==> src/rtl/riscv_core_ahb_pkg.sv <==
// Shared AHB definitions for the L1 bus-matrix input stage: transfer and
// response encodings, local error-response FSM states and the address/control bundle.
package riscv_core_ahb_pkg;

  localparam logic [1:0] HTRANS_IDLE   = 2'b00;
  localparam logic [1:0] HTRANS_BUSY   = 2'b01;
  localparam logic [1:0] HTRANS_NONSEQ = 2'b10;
  localparam logic [1:0] HTRANS_SEQ    = 2'b11;

  localparam logic HRESP_OKAY  = 1'b0;
  localparam logic HRESP_ERROR = 1'b1;

  localparam int AHB_ADDR_W = 32;
  localparam int AHB_MST_W  = 4;

  typedef enum logic [1:0] {
    ERR_IDLE = 2'b00,
    ERR_ONE  = 2'b01,
    ERR_TWO  = 2'b10
  } err_state_t;

  typedef struct packed {
    logic                  sel;
    logic [AHB_ADDR_W-1:0] addr;
    logic [AHB_ADDR_W-1:0] auser;
    logic [1:0]            trans;
    logic                  write;
    logic [2:0]            size;
    logic [2:0]            burst;
    logic [3:0]            prot;
    logic [AHB_MST_W-1:0]  master;
    logic                  mastlock;
  } ahb_ctrl_t;

  // NONSEQ and SEQ both carry bit 1; IDLE and BUSY never request a slot
  function automatic logic is_active_trans(input logic [1:0] trans);
    return trans[1];
  endfunction

endpackage

==> src/rtl/riscv_core_ahb_input_stage_if.sv <==
// Master-side AHB signals plus the output-stage facing request/response
// signals of one bus-matrix input stage.
interface riscv_core_ahb_input_stage_if #(
  parameter int ADDR_W = 32,
  parameter int MST_W  = 4
);
  logic              HSELS;
  logic [ADDR_W-1:0] HADDRS;
  logic [ADDR_W-1:0] HAUSERS;
  logic [1:0]        HTRANSS;
  logic              HWRITES;
  logic [2:0]        HSIZES;
  logic [2:0]        HBURSTS;
  logic [3:0]        HPROTS;
  logic [MST_W-1:0]  HMASTERS;
  logic              HMASTLOCKS;
  logic              HREADYS;
  logic              HREADYOUTS;
  logic              HRESPS;
  logic              sel_ip;
  logic [ADDR_W-1:0] addr_ip;
  logic [ADDR_W-1:0] auser_ip;
  logic [1:0]        trans_ip;
  logic              write_ip;
  logic [2:0]        size_ip;
  logic [2:0]        burst_ip;
  logic [3:0]        prot_ip;
  logic [MST_W-1:0]  master_ip;
  logic              mastlock_ip;
  logic              held_tran_ip;
  logic              active_ip;
  logic              readyout_ip;
  logic              resp_ip;
  logic              unmapped_ip;

  modport slave (
    input  HSELS, HADDRS, HAUSERS, HTRANSS, HWRITES, HSIZES, HBURSTS, HPROTS,
           HMASTERS, HMASTLOCKS, HREADYS, active_ip, readyout_ip, resp_ip, unmapped_ip,
    output HREADYOUTS, HRESPS, sel_ip, addr_ip, auser_ip, trans_ip, write_ip, size_ip,
           burst_ip, prot_ip, master_ip, mastlock_ip, held_tran_ip
  );

  modport master (
    output HSELS, HADDRS, HAUSERS, HTRANSS, HWRITES, HSIZES, HBURSTS, HPROTS,
           HMASTERS, HMASTLOCKS, HREADYS, active_ip, readyout_ip, resp_ip, unmapped_ip,
    input  HREADYOUTS, HRESPS, sel_ip, addr_ip, auser_ip, trans_ip, write_ip, size_ip,
           burst_ip, prot_ip, master_ip, mastlock_ip, held_tran_ip
  );

endinterface

==> src/rtl/riscv_core_ahb_hold_reg.sv <==
// Capture register for one pending address phase and the held/live select
// that feeds the output stages.
module riscv_core_ahb_hold_reg
  import riscv_core_ahb_pkg::*;
#(
  parameter type ctrl_t = ahb_ctrl_t
) (
  input  logic  clk,
  input  logic  rst_n,
  input  logic  capture,
  input  logic  hold,
  input  ctrl_t live,
  output ctrl_t muxed
);

  ctrl_t held_r;

  // latch the address phase that could not be forwarded
  always_ff @(posedge clk or negedge rst_n) begin
    if (!rst_n) begin
      held_r <= '0;
    end else if (capture) begin
      held_r <= live;
    end else begin
      held_r <= held_r;
    end
  end

  // held copy wins while a transfer is pending
  always_comb begin
    muxed = live;
    if (hold) begin
      muxed = held_r;
    end else begin
      muxed = live;
    end
  end

endmodule

==> src/rtl/riscv_core_ahb_input_stage.sv <==
// AHB bus-matrix input stage: holds a master's address phase until granted and
// drives wait states/responses back. Define RISCV_CORE_AHB_UNMAPPED_ERR_EN for local error responses.
module riscv_core_ahb_input_stage
  import riscv_core_ahb_pkg::*;
#(
  parameter int ADDR_W = 32,
  parameter int MST_W  = 4
) (
  input logic                         HCLK,
  input logic                         HRESETn,
  riscv_core_ahb_input_stage_if.slave bus
);

  typedef struct packed {
    logic              sel;
    logic [ADDR_W-1:0] addr;
    logic [ADDR_W-1:0] auser;
    logic [1:0]        trans;
    logic              write;
    logic [2:0]        size;
    logic [2:0]        burst;
    logic [3:0]        prot;
    logic [MST_W-1:0]  master;
    logic              mastlock;
  } ctrl_t;

  ctrl_t live_s;
  ctrl_t muxed_s;
  logic  trans_req_s;
  logic  unmapped_req_s;
  logic  fwd_req_s;
  logic  capture_s;
  logic  release_s;
  logic  accept_s;
  logic  err_busy_s;
  logic  err_ready_s;
  logic  hreadyout_s;
  logic  hresp_s;
  logic  reg_hold_r;
  logic  dphase_r;

  assign live_s = '{sel: bus.HSELS, addr: bus.HADDRS, auser: bus.HAUSERS, trans: bus.HTRANSS,
                    write: bus.HWRITES, size: bus.HSIZES, burst: bus.HBURSTS, prot: bus.HPROTS,
                    master: bus.HMASTERS, mastlock: bus.HMASTLOCKS};

  assign trans_req_s = bus.HSELS & is_active_trans(bus.HTRANSS) & bus.HREADYS;
  assign fwd_req_s   = trans_req_s & ~unmapped_req_s;
  assign capture_s   = fwd_req_s & ~bus.active_ip & ~reg_hold_r;
  assign release_s   = reg_hold_r & bus.active_ip & bus.readyout_ip;
  assign accept_s    = release_s | (fwd_req_s & bus.active_ip & ~reg_hold_r);

`ifdef RISCV_CORE_AHB_UNMAPPED_ERR_EN
  err_state_t err_state_r;

  assign unmapped_req_s = trans_req_s & bus.unmapped_ip;

  // two-cycle ERROR response for accesses that decode to no output stage
  always_ff @(posedge HCLK or negedge HRESETn) begin
    if (!HRESETn) begin
      err_state_r <= ERR_IDLE;
    end else begin
      case (err_state_r)
        ERR_IDLE: err_state_r <= unmapped_req_s ? ERR_ONE : ERR_IDLE;
        ERR_ONE:  err_state_r <= ERR_TWO;
        ERR_TWO:  err_state_r <= unmapped_req_s ? ERR_ONE : ERR_IDLE;
        default:  err_state_r <= ERR_IDLE;
      endcase
    end
  end

  assign err_busy_s  = (err_state_r != ERR_IDLE);
  assign err_ready_s = (err_state_r == ERR_TWO);
`else
  logic unused_s;

  assign unused_s       = bus.unmapped_ip;
  assign unmapped_req_s = 1'b0;
  assign err_busy_s     = 1'b0;
  assign err_ready_s    = 1'b0;
`endif

  // pending-hold flag and data-phase ownership
  always_ff @(posedge HCLK or negedge HRESETn) begin
    if (!HRESETn) begin
      reg_hold_r <= 1'b0;
      dphase_r   <= 1'b0;
    end else begin
      if (capture_s) begin
        reg_hold_r <= 1'b1;
      end else if (release_s) begin
        reg_hold_r <= 1'b0;
      end else begin
        reg_hold_r <= reg_hold_r;
      end
      if (accept_s) begin
        dphase_r <= 1'b1;
      end else if (hreadyout_s) begin
        dphase_r <= 1'b0;
      end else begin
        dphase_r <= dphase_r;
      end
    end
  end

  riscv_core_ahb_hold_reg #(
    .ctrl_t (ctrl_t)
  ) u_hold_reg (
    .clk     (HCLK),
    .rst_n   (HRESETn),
    .capture (capture_s),
    .hold    (reg_hold_r),
    .live    (live_s),
    .muxed   (muxed_s)
  );

  // response priority: local error, pending hold, granted data phase, idle
  always_comb begin
    hreadyout_s = 1'b1;
    hresp_s     = HRESP_OKAY;
    if (err_busy_s) begin
      hreadyout_s = err_ready_s;
      hresp_s     = HRESP_ERROR;
    end else if (reg_hold_r) begin
      hreadyout_s = 1'b0;
      hresp_s     = HRESP_OKAY;
    end else if (dphase_r) begin
      hreadyout_s = bus.readyout_ip;
      hresp_s     = bus.resp_ip;
    end else begin
      hreadyout_s = 1'b1;
      hresp_s     = HRESP_OKAY;
    end
  end

  assign bus.HREADYOUTS   = hreadyout_s;
  assign bus.HRESPS       = hresp_s;
  assign bus.sel_ip       = muxed_s.sel & ~(unmapped_req_s & ~reg_hold_r);
  assign bus.addr_ip      = muxed_s.addr;
  assign bus.auser_ip     = muxed_s.auser;
  assign bus.trans_ip     = muxed_s.trans;
  assign bus.write_ip     = muxed_s.write;
  assign bus.size_ip      = muxed_s.size;
  assign bus.burst_ip     = muxed_s.burst;
  assign bus.prot_ip      = muxed_s.prot;
  assign bus.master_ip    = muxed_s.master;
  assign bus.mastlock_ip  = muxed_s.mastlock;
  assign bus.held_tran_ip = reg_hold_r | (bus.HSELS & is_active_trans(bus.HTRANSS));

endmodule

==> src/flat_wrapper.sv <==
// flat-port wrapper written by rule: the top's interface ports become plain ports
module riscv_core_ahb_input_stage_flat import riscv_core_ahb_pkg::*;
#(
  parameter int ADDR_W = 32,
  parameter int MST_W  = 4
)
  (HCLK, HRESETn, bus_HSELS, bus_HADDRS, bus_HAUSERS, bus_HTRANSS, bus_HWRITES, bus_HSIZES, bus_HBURSTS, bus_HPROTS, bus_HMASTERS, bus_HMASTLOCKS, bus_HREADYS, bus_active_ip, bus_readyout_ip, bus_resp_ip, bus_unmapped_ip, bus_HREADYOUTS, bus_HRESPS, bus_sel_ip, bus_addr_ip, bus_auser_ip, bus_trans_ip, bus_write_ip, bus_size_ip, bus_burst_ip, bus_prot_ip, bus_master_ip, bus_mastlock_ip, bus_held_tran_ip);
  riscv_core_ahb_input_stage_if #(.ADDR_W(ADDR_W), .MST_W(MST_W)) bus_i ();
  input logic HCLK;
  input logic HRESETn;
  input wire logic [$bits(bus_i.HSELS)-1:0] bus_HSELS;
  input wire logic [$bits(bus_i.HADDRS)-1:0] bus_HADDRS;
  input wire logic [$bits(bus_i.HAUSERS)-1:0] bus_HAUSERS;
  input wire logic [$bits(bus_i.HTRANSS)-1:0] bus_HTRANSS;
  input wire logic [$bits(bus_i.HWRITES)-1:0] bus_HWRITES;
  input wire logic [$bits(bus_i.HSIZES)-1:0] bus_HSIZES;
  input wire logic [$bits(bus_i.HBURSTS)-1:0] bus_HBURSTS;
  input wire logic [$bits(bus_i.HPROTS)-1:0] bus_HPROTS;
  input wire logic [$bits(bus_i.HMASTERS)-1:0] bus_HMASTERS;
  input wire logic [$bits(bus_i.HMASTLOCKS)-1:0] bus_HMASTLOCKS;
  input wire logic [$bits(bus_i.HREADYS)-1:0] bus_HREADYS;
  input wire logic [$bits(bus_i.active_ip)-1:0] bus_active_ip;
  input wire logic [$bits(bus_i.readyout_ip)-1:0] bus_readyout_ip;
  input wire logic [$bits(bus_i.resp_ip)-1:0] bus_resp_ip;
  input wire logic [$bits(bus_i.unmapped_ip)-1:0] bus_unmapped_ip;
  output wire logic [$bits(bus_i.HREADYOUTS)-1:0] bus_HREADYOUTS;
  output wire logic [$bits(bus_i.HRESPS)-1:0] bus_HRESPS;
  output wire logic [$bits(bus_i.sel_ip)-1:0] bus_sel_ip;
  output wire logic [$bits(bus_i.addr_ip)-1:0] bus_addr_ip;
  output wire logic [$bits(bus_i.auser_ip)-1:0] bus_auser_ip;
  output wire logic [$bits(bus_i.trans_ip)-1:0] bus_trans_ip;
  output wire logic [$bits(bus_i.write_ip)-1:0] bus_write_ip;
  output wire logic [$bits(bus_i.size_ip)-1:0] bus_size_ip;
  output wire logic [$bits(bus_i.burst_ip)-1:0] bus_burst_ip;
  output wire logic [$bits(bus_i.prot_ip)-1:0] bus_prot_ip;
  output wire logic [$bits(bus_i.master_ip)-1:0] bus_master_ip;
  output wire logic [$bits(bus_i.mastlock_ip)-1:0] bus_mastlock_ip;
  output wire logic [$bits(bus_i.held_tran_ip)-1:0] bus_held_tran_ip;
  assign bus_i.HSELS = bus_HSELS;
  assign bus_i.HADDRS = bus_HADDRS;
  assign bus_i.HAUSERS = bus_HAUSERS;
  assign bus_i.HTRANSS = bus_HTRANSS;
  assign bus_i.HWRITES = bus_HWRITES;
  assign bus_i.HSIZES = bus_HSIZES;
  assign bus_i.HBURSTS = bus_HBURSTS;
  assign bus_i.HPROTS = bus_HPROTS;
  assign bus_i.HMASTERS = bus_HMASTERS;
  assign bus_i.HMASTLOCKS = bus_HMASTLOCKS;
  assign bus_i.HREADYS = bus_HREADYS;
  assign bus_i.active_ip = bus_active_ip;
  assign bus_i.readyout_ip = bus_readyout_ip;
  assign bus_i.resp_ip = bus_resp_ip;
  assign bus_i.unmapped_ip = bus_unmapped_ip;
  assign bus_HREADYOUTS = bus_i.HREADYOUTS;
  assign bus_HRESPS = bus_i.HRESPS;
  assign bus_sel_ip = bus_i.sel_ip;
  assign bus_addr_ip = bus_i.addr_ip;
  assign bus_auser_ip = bus_i.auser_ip;
  assign bus_trans_ip = bus_i.trans_ip;
  assign bus_write_ip = bus_i.write_ip;
  assign bus_size_ip = bus_i.size_ip;
  assign bus_burst_ip = bus_i.burst_ip;
  assign bus_prot_ip = bus_i.prot_ip;
  assign bus_master_ip = bus_i.master_ip;
  assign bus_mastlock_ip = bus_i.mastlock_ip;
  assign bus_held_tran_ip = bus_i.held_tran_ip;
  riscv_core_ahb_input_stage #(.ADDR_W(ADDR_W), .MST_W(MST_W)) u_core (.HCLK(HCLK), .HRESETn(HRESETn), .bus(bus_i));
endmodule
==> config.mk <==
export PLATFORM = ihp-sg13g2
export DESIGN_NAME = riscv_core_ahb_input_stage_flat
export DESIGN_NICKNAME = d
export VERILOG_FILES = /design/src/rtl/riscv_core_ahb_pkg.sv /design/src/rtl/riscv_core_ahb_input_stage_if.sv /design/src/rtl/riscv_core_ahb_hold_reg.sv /design/src/rtl/riscv_core_ahb_input_stage.sv /design/src/flat_wrapper.sv
export SDC_FILE = /design/constraint.sdc
export NUM_CORES = 1
export LEC_CHECK = 0
export ABC_CLOCK_PERIOD_IN_PS = 3200
export BUFFER_PORTS_ARGS = -buffer_cell sg13g2_buf_4
export CORE_ASPECT_RATIO = 1.5
export CORE_MARGIN = 30
export CORE_UTILIZATION = 50
export CTS_CLUSTER_DIAMETER = 40
export DETAILED_ROUTE_END_ITERATION = 6
export PLACE_DENSITY = 0.91
export REMOVE_ABC_BUFFERS = 1
export SLEW_MARGIN = 20
export SYNTH_ARGS = -nofsm -noshare
export SYNTH_HDL_FRONTEND = slang
export SYNTH_SLANG_ARGS = --single-unit
export TNS_END_PERCENT = 10
==> constraint.sdc <==
create_clock -name HCLK -period 3.2 [get_ports HCLK]
set_input_delay 0.48 -clock HCLK [delete_from_list [all_inputs] [get_ports HCLK]]
set_output_delay 0.48 -clock HCLK [all_outputs]
set_load 0.05 [all_outputs]
==> results of run 1 <==
## through the flow
stage / hold slack [ns] / total power, W / utilization / setup slack (ns) / cell area, sq um
global placement: 0.295 / 0.00267 / 0.660 / 1.30 / 10100
global route: 0.326 / 0.00390 / 0.713 / 0.863 / 10900
finish: 0.316 / 0.00378 / 0.713 / 1.01 / 10900
CTS: 0.319 / 0.00381 / 0.713 / 0.977 / 10900
floorplan: 0.285 / 0.00242 / - / 0.0412 / 7290
detailed placement: 0.309 / 0.00270 / 0.660 / 1.24 / 10100
## worst register-to-register path, stage by stage (launching register included)
cell	delay, ns
dfrbpq_1	0.23
nor2b_2	0.12
and4_1	0.29
buf_1	0.19
buf_1	0.22
buf_1	0.26
mux2_1	0.21
## cells in the mapped netlist
| cell | n | area, sq um |
|---|---|---|
| buf_1 | 7 | 50.8 |
| buf_2 | 2 | 18.1 |
| and4_1 | 1 | 14.5 |
| inv_1 | 1 | 5.44 |
| buf_16 | 7 | 318 |
| nand2_1 | 2 | 14.5 |
| nand3_1 | 1 | 9.07 |
| or2_1 | 2 | 18.1 |
| nand2b_1 | 2 | 18.1 |
| nor2b_2 | 1 | 12.7 |
| nor2_1 | 1 | 7.26 |
| a21o_1 | 3 | 38.1 |
| mux2_1 | 163 | 2960 |
| nor2b_1 | 1 | 9.07 |
| nand4_1 | 1 | 10.9 |
| dfrbpq_1 | 85 | 4160 |
| buf_8 | 4 | 94.3 |
| a21oi_1 | 1 | 9.07 |
## flip-flops by register name (all words and copies together) (netlist names)
signal                    flops
u_core.u_hold_reg.held_r     83
u_core.dphase_r               1
u_core.reg_hold_r             1
## layout make-up
type,count,area [sq um],area share
flip-flops and latches,85,4160,0.382
multi-input cells,179,3120,0.286
repair buffers,214,2820,0.258
clock buffers,17,749,0.0687
clock inverters,11,59.9,0.00549
inverters,1,5.44,0.000499
## per-layer routing
layer	GRT usage	wire, um	vias to the layer above
Metal5	0	5	-
Metal2	0.234	12400	1427
Metal4	0.00408	701	2
Metal1	-	-	1554
Metal3	0.0924	6700	60
## how the worst max path moves through the flow
stage	from	to	slack, ns
after floorplan	u_core.reg_hold_r$_DFFE_PN0P_	u_core.u_hold_reg.held_r[0]$_DFFE_PN0P_	0.04
after global placement	bus_HTRANSS[1]	u_core.u_hold_reg.held_r[80]$_DFFE_PN0P_	1.30
after detailed placement	bus_HTRANSS[1]	u_core.u_hold_reg.held_r[80]$_DFFE_PN0P_	1.24
after CTS	u_core.reg_hold_r$_DFFE_PN0P_	bus_burst_ip[1]	0.98
after global routing	u_core.reg_hold_r$_DFFE_PN0P_	bus_addr_ip[13]	0.86
final	u_core.reg_hold_r$_DFFE_PN0P_	bus_burst_ip[1]	1.01
## report_power, final
part	total, W	switching [W]	internal [W]
logic	0.000822	0.000413	0.000409
clock network	0.00110	0.000337	0.000758
registers	0.00187	0.0000927	0.00177
total	0.00378	0.000843	0.00294
## logic make-up after synthesis
group / after synthesis / share of synthesized area
mux: 163 / 0.381
flops: 85 / 0.536
buf+inv: 21 / 0.0626
simple gates: 12 / 0.0147
compound gates: 4 / 0.00607
==> results.toml, run 1 <==
[run_status]
status = "finished, violations left"
violations = "max-fanout violations"

[synth]
syn_inst = 285
synth_cell_types = 18
syn_avg_cell_area_sq_um = 27.3
synthesis.area_sq_um = 7770
yosys_warnings = 1
synth-seq-area-share = 0.536
ys_seq_elements = 85

[setup_path]
cp_common_cell = "buf_1"
cp.arrival_ns = 1.71
reg2reg_depth = 6
crit_chain = "buf_1 > buf_1 > buf_1 > buf_1 > mux2_1 > buf_4"
crit_required_ns = 2.72
cp_num_buf_inv = 5
cp_top_family = "buffers and inverters"
cpMaxStageDelayCell = "buf_1"
cp_num_cells = 6
r2r-start = "u_core.reg_hold_r$_DFFE_PN0P_"
reg2reg_slack_ns = 1.58
r2r-end = "u_core.u_hold_reg.held_r[80]$_DFFE_PN0P_"
critical_path.max_fanout = 8
end_kind = "primary output"
slowest_delay_ns = 0.25
critPathKind = "reg -> out"
startpoint_type = "register"

[global_route]
antenna_found_initial = 0
grt_pass1_vias = 3265
grt_max_degree = 17
grt_pass1_wl_um = 28000
grt-ovfl-total = 0
grt_util_all_layers = 0.0782

[sta]
finalCritPeriodShare = 0.684
finalSetupViolations = 0
max_freq_ghz = 0.457
worstMarginPinSlew_ns = 0.247
drv_fanout = 1
final.min_clock_period_ns = 2.19
relSlewSlack = 0.902
finClkSkew_ns = 0.00350
slew_viol_final = 0
hold_viol = 0
rsz0062_at_grt = "no"
fin_tns_setup_ns = 0

[routing]
vias_per_cell = 6.00
avgRoutedWirePerCell_um = 39.0
first_iter_violations = 156
drc = 0
num_vias = 3043
antenna_left = 0
dr.pass1.iters = 4
drt_wl_total_um = 19800

[die]
rows = 40
taps = 0
die_height_um = 213
core_area_sq_um = 15300
ios = 176
die-area_sq_um = 34400
die_x_um = 162
start_util = 0.507

[clock_network]
clock_sinks = 85
cts-resized-gates = 0
ctsHoldBuffers = 0
clockBufferDepth = 2
cts_made_buffers = 17
root_buffer = "buf_8"
cts_setup_buffers = 0
clkSlewWorstSetupHoldPaths_ns = 0.03
insertion_delay_ns = 0.30
cts_tree = "built"
htreeDepth = 4

[placement]
portBuffers = 174
gp_congestion = 0.562
dpl.cell_count = 479
dp_hpwl_um = 16400

[hold_path]
hold_start = "u_core.u_hold_reg.held_r[82]$_DFFE_PN0P_"
hold_end = "u_core.u_hold_reg.held_r[82]$_DFFE_PN0P_"
hold_depth = 1
min_path_type = "reg -> reg"

[layout]
final_cell_mix = "buf_4 (174), mux2_1 (163), dfrbpq_1 (85)"
drive_gt1_frac = 0.379
nets = 588
fillCellCount = 649
layout_commonest_cell = "buf_4"
syn_to_final_growth_pct = 40.5
antenna_cells = 0
fin_cells = 507

[power_and_ir_drop]
p_per_area_nw_per_um2 = 347
leakagePower_nw = 387
peakVddDrop_v = 0.00389

[job]
maxCapViolations = 0
Note: power is estimated with default switching activity, not from simulation.
==> inputs of run 2 (changes only) <==
- ABC_AREA: default -> 1
- ABC_CLOCK_PERIOD_IN_PS: 3200 -> 1800
- CORE_UTILIZATION: 50 -> 46
- PLACE_DENSITY: 0.91 -> 0.88
- clock period: 3.2 -> 1.8 ns (I/O delays scaled with it)
==> run 2 against run 1 <==
Net effect: the flow still finishes with violations (max-fanout violations); synthesized area increased by 4.8%; synthesized cell count increased by 65%; critical path depth down 2; register-to-register slack worse by 1.2 ns; clock skew is 0.0045 ns higher; hold slack got worse by 0.17 ns; final cell count up 39%; first-iteration DRC count increased by 56%; highest routed layer is now Metal4.
==> results.toml, run 2 <==
[synth]
yosys_warnings = 1
synth_ff_type = "dfrbpq_1"
synth_common_cells = "nand2_1 (166), dfrbpq_1 (85), mux2_1 (82), nand3_1 (82), buf_2 (19)"
synth.largest_area_cell = "dfrbpq_1"
yosysMostFrequentCell = "nand2_1"
ys_seq_elements = 85
synth_cell_types = 18
synth-seq-area-share = 0.511
synth_area_leaders = "dfrbpq_1 (51%), mux2_1 (18%), nand2_1 (15%)"
syn_inst = 469
syn_avg_cell_area_sq_um = 17.4
synthesis.area_sq_um = 8140
synth_top_area_frac = 0.511

[die]
rows = 43
die_height_um = 223
die_x_um = 169
taps = 0
ios = 176
die-area_sq_um = 37600
core_area_sq_um = 17600
start_util = 0.464

[sta]
rsz0062_at_grt = "yes"
worstMarginPinSlew_ns = 0.256
relSlewSlack = 0.898
finalSetupViolations = 0
final.min_clock_period_ns = 1.67
hold_viol = 0
drv_fanout = 1
finalCritPeriodShare = 0.928
max_freq_ghz = 0.599
fin_ws_ns = 0.129
finClkSkew_ns = 0.00804
slew_viol_final = 0

[routing]
first_iter_violations = 244
drt_wl_total_um = 21700
routed-wl-metal3_um = 7490
dr.pass1.iters = 5
avgRoutedWirePerCell_um = 30.8
drc = 0
wl_metal2_um = 13300
metal4_length_um = 956
antenna_left = 0
vias_per_cell = 5.83
num_vias = 4109

[setup_path]
reg2reg_slack_ns = 0.39
critical_path.max_fanout = 8
endpoint = "bus_master_ip[1]"
cp_num_cells = 4
cp_top_family = "buffers and inverters"
reg2reg_depth = 6
cp_num_buf_inv = 3
end_kind = "primary output"
r2r-start = "u_core.reg_hold_r$_DFFE_PN0P_"
crit_required_ns = 1.53
critPathKind = "reg -> out"
startpoint_type = "register"
cp.arrival_ns = 1.40
worstSetupStartpoint = "u_core.reg_hold_r$_DFFE_PN0P_"
slowest_delay_ns = 0.33
crit_chain = "buf_2 > buf_1 > mux2_1 > buf_4"
cpMaxStageDelayCell = "dfrbpq_1"
r2r-end = "u_core.u_hold_reg.held_r[60]$_DFFE_PN0P_"

[layout]
largest_register_ffs = 83
drive_gt1_frac = 0.281
syn_to_final_growth_pct = 42.4
final_cell_mix = "buf_4 (174), nand2_1 (166), dfrbpq_1 (85)"
reg_top3 = "u_core.u_hold_reg.held_r x83, u_core.dphase_r x1, u_core.reg_hold_r x1"
layout_commonest_cell = "buf_4"
regMostFlops = "u_core.u_hold_reg.held_r"
fillCellCount = 857
final_util = 0.661
nets = 786
antenna_cells = 0

[clock_network]
insertion_delay_ns = 0.30
ctsHoldBuffers = 0
clkSlewWorstSetupHoldPaths_ns = 0.03
cts_made_buffers = 17
clockBufferDepth = 2
root_buffer = "buf_8"
clock_sinks = 85
htreeDepth = 4
cts_tree = "built"

[hold_path]
min_path_type = "in -> reg"

[power_and_ir_drop]
p_per_area_nw_per_um2 = 870
peakVddDrop_v = 0.0182
leakagePower_nw = 472

[global_route]
grt_max_degree = 17
grt-ovfl-total = 0
antenna_found_initial = 0
grt_pass1_wl_um = 31700
grt_util_all_layers = 0.0777
grt_pass1_vias = 4117

[placement]
dp_hpwl_um = 18400
portBuffers = 174
gp_congestion = 0.570
pre_cts_ws_ns = 0.291

[job]
maxCapViolations = 0

[run_status]
status = "finished, violations left"
violations = "max-fanout violations"
==> run 2: changes by cell type after synthesis, sizes merged, moves of 2 or more <==
cell and delta:
nand2 +165, mux2 -81, nand3 +81, buf +17, inv +4, a21o -3
a21oi +2, nor2 +2, or2 -2
==> run 2: metrics by stage <==
stage                     total power, W  hold WS (ns)  cells  cell area (sq um)  setup TNS, ns
after floorplan                  0.00676         0.263    432               7740        -183.26
after global placement           0.00808         0.277    677              10800              0
after detailed placement         0.00819         0.280    677              10800              0
after CTS                         0.0102         0.135    705              11600              0
after global routing              0.0105         0.122    705              11600       -0.00752
final                             0.0101         0.150    705              11600              0
==> run 2: power by group <==
group          total (W)  switching, W  internal, W
clock network    0.00195      0.000599      0.00135
logic            0.00412       0.00239      0.00173
registers        0.00403      0.000328      0.00370
total             0.0101       0.00332      0.00677
==> run 2: how the worst min path moves through the flow <==
| stage | to | depth (start not counted) | start | slack, ns |
|---|---|---|---|---|
| 2_1_floorplan | u_core.u_hold_reg.held_r[17]$_DFFE_PN0P_ | 1 | u_core.u_hold_reg.held_r[17]$_DFFE_PN0P_ | 0.26 |
| 3_3_place_gp | u_core.u_hold_reg.held_r[8]$_DFFE_PN0P_ | 2 | u_core.u_hold_reg.held_r[8]$_DFFE_PN0P_ | 0.28 |
| 3_5_place_dp | u_core.u_hold_reg.held_r[17]$_DFFE_PN0P_ | 1 | u_core.u_hold_reg.held_r[17]$_DFFE_PN0P_ | 0.28 |
| 4_1_cts | u_core.u_hold_reg.held_r[34]$_DFFE_PN0P_ | 3 | bus_HAUSERS[16] | 0.14 |
| 5_1_grt | u_core.u_hold_reg.held_r[13]$_DFFE_PN0P_ | 3 | bus_HSIZES[1] | 0.12 |
| 6_report | u_core.u_hold_reg.held_r[34]$_DFFE_PN0P_ | 3 | bus_HAUSERS[16] | 0.15 |
==> run 2: kinds of logic (layout without fill, tap and decap cells) <==
logic type	after synthesis	count (layout)	share of synthesized area
multiplexers	82	82	0.183
AND/OR/NAND/NOR	256	256	0.249
AO/OA/AOI/OAI	4	4	0.00446
flip-flops	85	85	0.511
buffers and inverters	42	278	0.0526
==> run 2: worst register-to-register path: stages (launching register included) <==
cell and delay, ns:
dfrbpq_1 0.29, nor2_2 0.27, buf_1 0.21, buf_1 0.17, buf_1 0.17, nand3_1 0.12, nand2_1 0.06
==> run 2: area by class of cell <==
cell class	instances	area (sq um)	share of cell area
Clock buffer	17	749	0.0646
Timing Repair Buffer	245	3050	0.263
Sequential cell	85	4160	0.359
Inverter	5	27.2	0.00235
Clock inverter	11	59.9	0.00516
Multi-Input combinational cell	342	3550	0.306
==> run 2: repair_timing <==
| item | 4_1_cts | 5_1_grt |
|---|---|---|
| gates resized for setup | 0 | 2 |
| setup buffers | 0 | 0 |
| endpoints found under the setup margin | 0 | 16 |
==> run 2: metal layers <==
metal   vias to the layer above  part of all wire  GRT usage
Metal3                      130              0.34     0.0940
Metal1                     2106                 -          -
Metal5                        -                 0          0
Metal2                     1873              0.61      0.233
Metal4                        0             0.044    0.00170
